===== config.mk =====
export PLATFORM = ihp-sg13g2
export DESIGN_NAME = mem_access_ctrl
export DESIGN_NICKNAME = d
export VERILOG_FILES = /design/src/rtl/mem_access_ctrl.sv
export SDC_FILE = /design/constraint.sdc
export NUM_CORES = 1
export LEC_CHECK = 0
export BUFFER_PORTS_ARGS = -buffer_cell sg13g2_buf_2
export CORE_MARGIN = 25
export CORE_UTILIZATION = 36
export CTS_BUF_LIST = sg13g2_buf_8
export DETAILED_ROUTE_END_ITERATION = 7
export GPL_TIMING_DRIVEN = 0
export PLACE_DENSITY = 0.75
export SYNTH_ARGS = -nofsm -noshare
export SYNTH_HDL_FRONTEND = slang
export SYNTH_SLANG_ARGS = --single-unit

===== constraint.sdc =====
create_clock -name clk -period 0.8 [get_ports clk]
set_clock_uncertainty 0.15 [all_clocks]
set_input_delay 0.04 -clock clk [delete_from_list [all_inputs] [get_ports clk]]
set_output_delay 0.04 -clock clk [all_outputs]
set_load 0.01 [all_outputs]

===== src/rtl/mem_access_ctrl.sv =====
// mem_access_ctrl
//   Memory-stage access controller on the output side of the EX/MEM register.
//   It issues read/write requests to a multi-cycle data memory using a
//   Rd/Wr/Stall/Done handshake. While an access is outstanding it holds the
//   pipeline through exmem_wen. It also hands MEM/WB a valid flag and the load
//   data, and it latches the processor halt.
//
//   Optional feature macro: MEM_TIMEOUT_EN. When it is defined, a watchdog
//   counter bounds the time spent in WAIT to TIMEOUT cycles.
//
// Parameters
//   W        data/address width
//   TIMEOUT  WAIT-cycle bound for the watchdog (MEM_TIMEOUT_EN only)
//
// Ports
//   clk, rst                 clock, synchronous active-high reset
//   memen_i, MemRead_i,
//   MemWrite_i               registered EX/MEM memory controls
//   createdump_i, HaltRaw_i  registered EX/MEM dump/halt controls
//   addr_i, wdata_i          access address / store data
//   mem_Rd, mem_Wr           request strobes to data memory
//   mem_Addr, mem_DataIn     request address / data (pass-through)
//   mem_createdump           one-cycle dump pulse
//   mem_DataOut, mem_Done,
//   mem_Stall                memory response / completion / busy
//   exmem_wen                EX/MEM write enable (0 holds EX/MEM)
//   memwb_valid              instruction leaves MEM this cycle
//   readData_o               load data to MEM/WB
//   halt_o                   sticky processor halt
//   err                      sticky error flag
module mem_access_ctrl #(
   parameter int W       = 16,
   parameter int TIMEOUT = 64
) (
   input  logic         clk,
   input  logic         rst,
   input  logic         memen_i,
   input  logic         MemRead_i,
   input  logic         MemWrite_i,
   input  logic         createdump_i,
   input  logic         HaltRaw_i,
   input  logic [W-1:0] addr_i,
   input  logic [W-1:0] wdata_i,
   output logic         mem_Rd,
   output logic         mem_Wr,
   output logic [W-1:0] mem_Addr,
   output logic [W-1:0] mem_DataIn,
   output logic         mem_createdump,
   input  logic [W-1:0] mem_DataOut,
   input  logic         mem_Done,
   input  logic         mem_Stall,
   output logic         exmem_wen,
   output logic         memwb_valid,
   output logic [W-1:0] readData_o,
   output logic         halt_o,
   output logic         err
);

   typedef enum logic [1:0] {
      IDLE   = 2'd0,
      WAIT   = 2'd1,
      HALTED = 2'd2
   } state_t;

   state_t         state;
   state_t         state_nxt;
   logic [W-1:0]   rdata_q;
   logic           err_q;
   logic           halt_q;
   logic           err_set;
   logic           complete;
   logic           wd_expire;

   logic access;
   logic conflict;
   logic unaligned;

   assign access    = memen_i & (MemRead_i | MemWrite_i);
   assign conflict  = memen_i & MemRead_i & MemWrite_i;
   assign unaligned = access & addr_i[0];

   assign mem_Addr   = addr_i;
   assign mem_DataIn = wdata_i;
   // Load data is forwarded in the Done cycle, so MEM/WB captures it at the same edge as rdata_q.
   assign readData_o = mem_Done ? mem_DataOut : rdata_q;
   assign halt_o     = halt_q;
   assign err        = err_q;

`ifdef MEM_TIMEOUT_EN
   localparam int CW = (TIMEOUT > 2) ? $clog2(TIMEOUT) : 1;
   logic [CW-1:0] wait_cnt;

   assign wd_expire = (state == WAIT) && (wait_cnt == CW'(TIMEOUT - 1));

   // Watchdog: held at zero outside WAIT so it starts from zero on every WAIT entry.
   always_ff @(posedge clk) begin
      if (rst) begin
         wait_cnt <= {CW{1'b0}};
      end else if (state != WAIT) begin
         wait_cnt <= {CW{1'b0}};
      end else begin
         wait_cnt <= wait_cnt + CW'(1);
      end
   end
`else
   // Without the watchdog, WAIT is unbounded. TIMEOUT only sets the compile-time constant here.
   assign wd_expire = (TIMEOUT < 0);
`endif

   // Next-state and handshake outputs.
   always_comb begin
      state_nxt      = state;
      mem_Rd         = 1'b0;
      mem_Wr         = 1'b0;
      mem_createdump = 1'b0;
      exmem_wen      = 1'b0;
      memwb_valid    = 1'b0;
      err_set        = 1'b0;
      complete       = 1'b0;
      if (rst) begin
         // While reset is asserted, the pipeline registers still reset normally.
         exmem_wen = 1'b1;
      end else begin
         case (state)
            IDLE: begin
               if (access) begin
                  err_set = unaligned | conflict;
                  if (conflict) begin
                     // A conflicting read+write issues no request and retires like a hit.
                     complete = 1'b1;
                  end else begin
                     mem_Rd = MemRead_i;
                     mem_Wr = MemWrite_i;
                     if (mem_Stall) begin
                        complete = 1'b0;
                     end else if (mem_Done) begin
                        complete = 1'b1;
                     end else begin
                        state_nxt = WAIT;
                     end
                  end
               end else if (HaltRaw_i) begin
                  complete = 1'b1;
               end else begin
                  exmem_wen   = 1'b1;
                  memwb_valid = 1'b1;
               end
            end
            WAIT: begin
               if (mem_Done) begin
                  complete = 1'b1;
               end else if (wd_expire) begin
                  complete = 1'b1;
                  err_set  = 1'b1;
               end else begin
                  complete = 1'b0;
               end
            end
            HALTED: begin
               state_nxt = HALTED;
            end
            default: begin
               state_nxt = IDLE;
            end
         endcase

         // A pending halt takes effect in the cycle the instruction retires, which may be after an access.
         if (complete) begin
            exmem_wen   = 1'b1;
            memwb_valid = 1'b1;
            if (HaltRaw_i) begin
               state_nxt      = HALTED;
               mem_createdump = createdump_i;
            end else begin
               state_nxt = IDLE;
            end
         end else begin
            mem_createdump = 1'b0;
         end
      end
   end

   // State, read-data holding register, and sticky flags.
   always_ff @(posedge clk) begin
      if (rst) begin
         state   <= IDLE;
         rdata_q <= {W{1'b0}};
         err_q   <= 1'b0;
         halt_q  <= 1'b0;
      end else begin
         state <= state_nxt;
         if (mem_Done) begin
            rdata_q <= mem_DataOut;
         end
         err_q  <= err_q | err_set;
         halt_q <= halt_q | (state_nxt == HALTED);
      end
   end

endmodule


Yosys cells after proc, flatten, opt, wreduce, memory -nomap -nowiden
Index checks and enable logic that the tools add are counted.
- register bits: 20
- latch bits: 0
- memory bits (writable): 0
- ROM bits: 0
- bits of input ports: 57
- output and inout bits: 55
- word-level logic and storage cells: 52
- memories kept: 0
- add/subtract/negate cells: 0
- multipliers: 0
- divide/modulo/power cells: 0
- $lt $le $gt $ge: 0
- equal/unequal tests: 3
- shift-type cells: 0
- mux-type cells: 36
- bitwise operators: 8
- reductions and logical operators: 1
- operator list (cell ; number):
    1-bit two-way mux ; 26
    16-bit two-way mux ; 1
    2-bit two-way mux ; 7
    2-bit case mux with 3 select lines ; 1
    1-bit AND ; 4
    2-bit equality test (second input constant) ; 2
    1-bit OR ; 4
    2-bit by 1-bit equality test with 1-bit output (second input constant) ; 1
    2-bit zero test ; 1
    1-bit case mux with 2 select lines ; 1

Longest topological paths before layout
- depth after elaboration: 10
- depth in mapped cells: 5
- gate-level depth less buffers: 4

Least setup slack after synthesis
OpenSTA, ideal clock, no wires.
- path type: register to output
- from: register state[0]
- to: output port mem_createdump
- arrival: 588 ps
- required time: 610 ps
- slack: 22 ps
- stages on the path, launching flop included: 5
- buffers on the path: 0
- cell sequence: dfrbpq_1 -> inv_1 -> nand2_1 -> a22oi_1 -> nor4_1
- word-level cells in the longest chain between the ends: 5
- elaborated cells between the ends (all ways): 6
- classes of those cells: eq/ne: 1; mux: 4; reduce/logical: 1
- RTL lines (item ; line ; source):
    start, declared ; 65 ; state_t state;
    start signal, assigned ; 191 ; state <= state_nxt;
    2-bit by 1-bit equality test with 1-bit output / 2-bit zero test (equally long branches) ; 124 ; case (state)
    1-bit case mux with 2 select lines (*) ; 124 ;
    1-bit two-way mux (*) ; 120 ; if (rst) begin
    1-bit two-way mux (*) ; 168 ; if (complete) begin
    1-bit two-way mux (*) ; 120 ;
    end, declared ; 48 ; output logic mem_createdump,
Mark *: on every way between the ends. The rest lies on a longest branch, timed or not. The select of a mux whose other input is x is not followed.

Worst setup path in the final report
- from: register state[0]
- to: output port mem_Rd
- word-level cells in the longest chain between the ends: 3
- RTL lines (item ; line ; source):
    2-bit zero test ; 124 ;
    1-bit two-way mux ; 124 ;
    1-bit two-way mux ; 120 ;
    end, declared ; 44 ; output logic mem_Rd,
No other way between the ends.

==> results.py <==
metrics = {
    "logic_synthesis": {
        "synth-main-ff-cell": "dfrbpq_1",
        "yosys.area.top_type": "dfrbpq_1",
        "synth_area_leaders": "dfrbpq_1 49%, mux2_1 15%, buf_1 12%",
        "synth_warnings": 1,
        "yosysMostFrequentCell": "buf_1",
        "ys_seq_area_share_pct": 49.14,
        "synth_top_area_share_pct": 49.14,
        "ys_top_cells_by_count": "33 x buf_1, 20 x dfrbpq_1, 17 x and2_1",
        "synth_seq_cells": 20,
        "synthDistinctLibCells": 19,
        "synth.avg_cell_area_sq_um": 16.34,
        "synth.cell_area_sq_um": 1994,
        "syn-instance-count": 122,
    },
    "timing": {
        "fin_crit_sh_pct": 118.9,
        "max_freq_ghz": 1.051,
        "layout_setup_ws_ns": -0.1515,
        "finalHoldWorstSlack_ns": -0.002223,
        "fanout_violations": 0,
        "worst_pin_slew_ns": 0.1727,
        "slew_viol_final": 0,
        "rsz0062_at_grt": "yes",
        "hold_viol": 1,
        "setup_viol": 8,
        "slew_headroom_pct": 93.11,
        "min_period_ns": 0.9515,
    },
    "drt": {
        "drcViolationCount": 0,
        "metal2Wirelength_um": 4348,
        "wl_per_cell_um": 28.80,
        "dr_wl_metal3_um": 2427,
        "wl_um": 6884,
        "drt-initial-drc-count": 47,
        "vias": 1087,
        "wl_metal4_um": 108,
        "viasPerCell": 4.548,
        "ant_nets": 0,
        "drtPass1Iterations": 4,
    },
    "setup_path": {
        "r2r_slack_ns": -0.09,
        "crit_required_ns": 0.61,
        "worst_setup_path_end_kind": "output pin",
        "worstSetupPathType": "flip-flop to output pin",
        "arrival_ns": 0.76,
        "worst_setup_path_start_kind": "flip-flop",
        "cp_max_fo": 3,
    },
    "hold_path": {
        "hp-class": "input port to flip-flop",
    },
    "global_route": {
        "antenna_found_initial": 0,
        "grt_max_degree": 9,
        "grt.overflow.total": 0,
        "first_global_vias": 1191,
        "grt_pass1_wl_um": 9633,
        "grt_use_total_pct": 5.933,
    },
    "finish": {
        "area_growth_pct": 63.97,
        "drive_gt1_share_pct": 44.35,
        "final_util_pct": 61.59,
        "layout.nets": 298,
        "antenna_cells": 0,
        "nFillCells": 288,
    },
    "clock_tree": {
        "htreeDepth": 2,
        "cts_root_buf": "buf_8",
        "cts_buffer_depth": 2,
        "cts_sinks": 20,
        "cts_tree": "built",
        "clk_latency_ns": 0.14,
        "cts_buffers": 5,
        "clkTransAtPathRegs_ns": 0.03,
    },
    "place": {
        "port_buffers": 80,
        "place.gp.congestion": 0.5660,
        "dpl.hpwl_um": 6010,
    },
    "floorplan": {
        "n_tap_cell": 0,
        "num_rows": 19,
        "dieHeight_um": 124.4,
        "die_area_sq_um": 15480,
        "ios": 112,
        "core_area_sq_um": 5309,
        "initial_core_util_pct": 37.56,
        "die_x_um": 124.4,
    },
    "power": {
        "power_density_nw_per_um2": 797.1,
        "peakVddDrop_v": 0.01279,
        "leakagePower_nw": 152.7,
    },
    "run": {
        "cap_violations": 0,
    },
    "run_status": {
        "violations": "hold timing, setup timing",
        "outcome": "finished, violations left",
    },
}
-- stage by stage --
stage          area (sq um)  cells  setup WS (ns)  power [mW]  TNS (ns)
6_report               3270    239        -0.1515       2.606   -0.8711
5_1_grt                3270    239        -0.2228       2.711    -1.327
4_1_cts                3193    238        -0.1337       2.611   -0.6577
3_5_place_dp           2887    225        -0.5941       1.865    -11.75
3_3_place_gp           2858    221        -0.1286       1.850    -1.680
2_1_floorplan          2132    141        0.02156       1.651         0
-- where the power goes --
part / internal (mW) / switching, mW
Clock: 0.459 / 0.241
Sequential: 1.42 / 0.0129
Combinational: 0.258 / 0.211
-- worst max-delay path, cell delays in order, from the launching register on --
cell and delay [ns]:
dfrbpq_2 0.20, buf_1 0.08, nor3_2 0.09, nand2_2 0.08, nor3_2 0.07, buf_2 0.11
-- area by class of cell --
| type | instances | area (sq um) | share of cell area [%] |
|---|---|---|---|
| Multi-Input combinational cell | 59 | 733.0 | 22.42 |
| Buffer | 34 | 264.9 | 8.102 |
| Tie cell | 20 | 145.2 | 4.440 |
| Clock buffer | 5 | 117.9 | 3.607 |
| Timing Repair Buffer | 94 | 981.6 | 30.02 |
| Inverter | 7 | 43.55 | 1.332 |
| Sequential cell | 20 | 983.4 | 30.08 |
-- logic make-up (layout without fill, tap and decap cells) --
group	Yosys count	in the layout	share of synthesized area (%)
AOI/OAI and AO/OA	8	8	4.002
xor gates and xnor gates	1	1	0.7279
buffers and inverters	42	140	16.29
DFF	20	20	49.14
muxes	16	16	14.56
other	1	20	0.3640
and+or+nand+nor	34	34	14.92
-- per-layer routing --
layer / global-route usage, % / vias to the layer above / part of all wire (%)
Metal1: - / 602 / -
Metal2: 17.05 / 469 / 63
Metal3: 7.794 / 16 / 35
Metal4: 0 / 0 / 1.6
Metal5: 0 / - / 0
-- worst paths after layout --
check,end,startpoint,depth (start not counted)
setup / recovery,mem_Rd,state[0],5
hold / removal,state[0],mem_Stall,3
setup reg to reg,halt_o,state[0],4
hold reg to reg,err,err,2
-- cell usage in the layout, fill, tap and decap left out, types with 2 or more instances in the layout --
cell,count
and2_1,17
buf_8,8
nor3_1,2
dfrbpq_2,2
a21oi_1,2
buf_4,4
nor3_2,4
nand2_2,3
tiehi,20
buf_1,36
buf_2,81
buf_16,2
nor2_1,2
mux2_1,16
dfrbpq_1,18
o21ai_1,4
inv_1,6
nand2_1,2
-- timing repair --
action	CTS	global route
setup buffers	7	1
hold buffers	2	0
pin swaps	5	2
endpoints found under the setup margin	38	18
endpoints found under the hold margin	5	0
gates resized for setup	24	10
-- registers in the layout, indices dropped and copies added (netlist names) --
name	flops
state	2
halt_o	1
err	1
rdata_q	16
No activity file was read; power rests on OpenSTA's default activity.
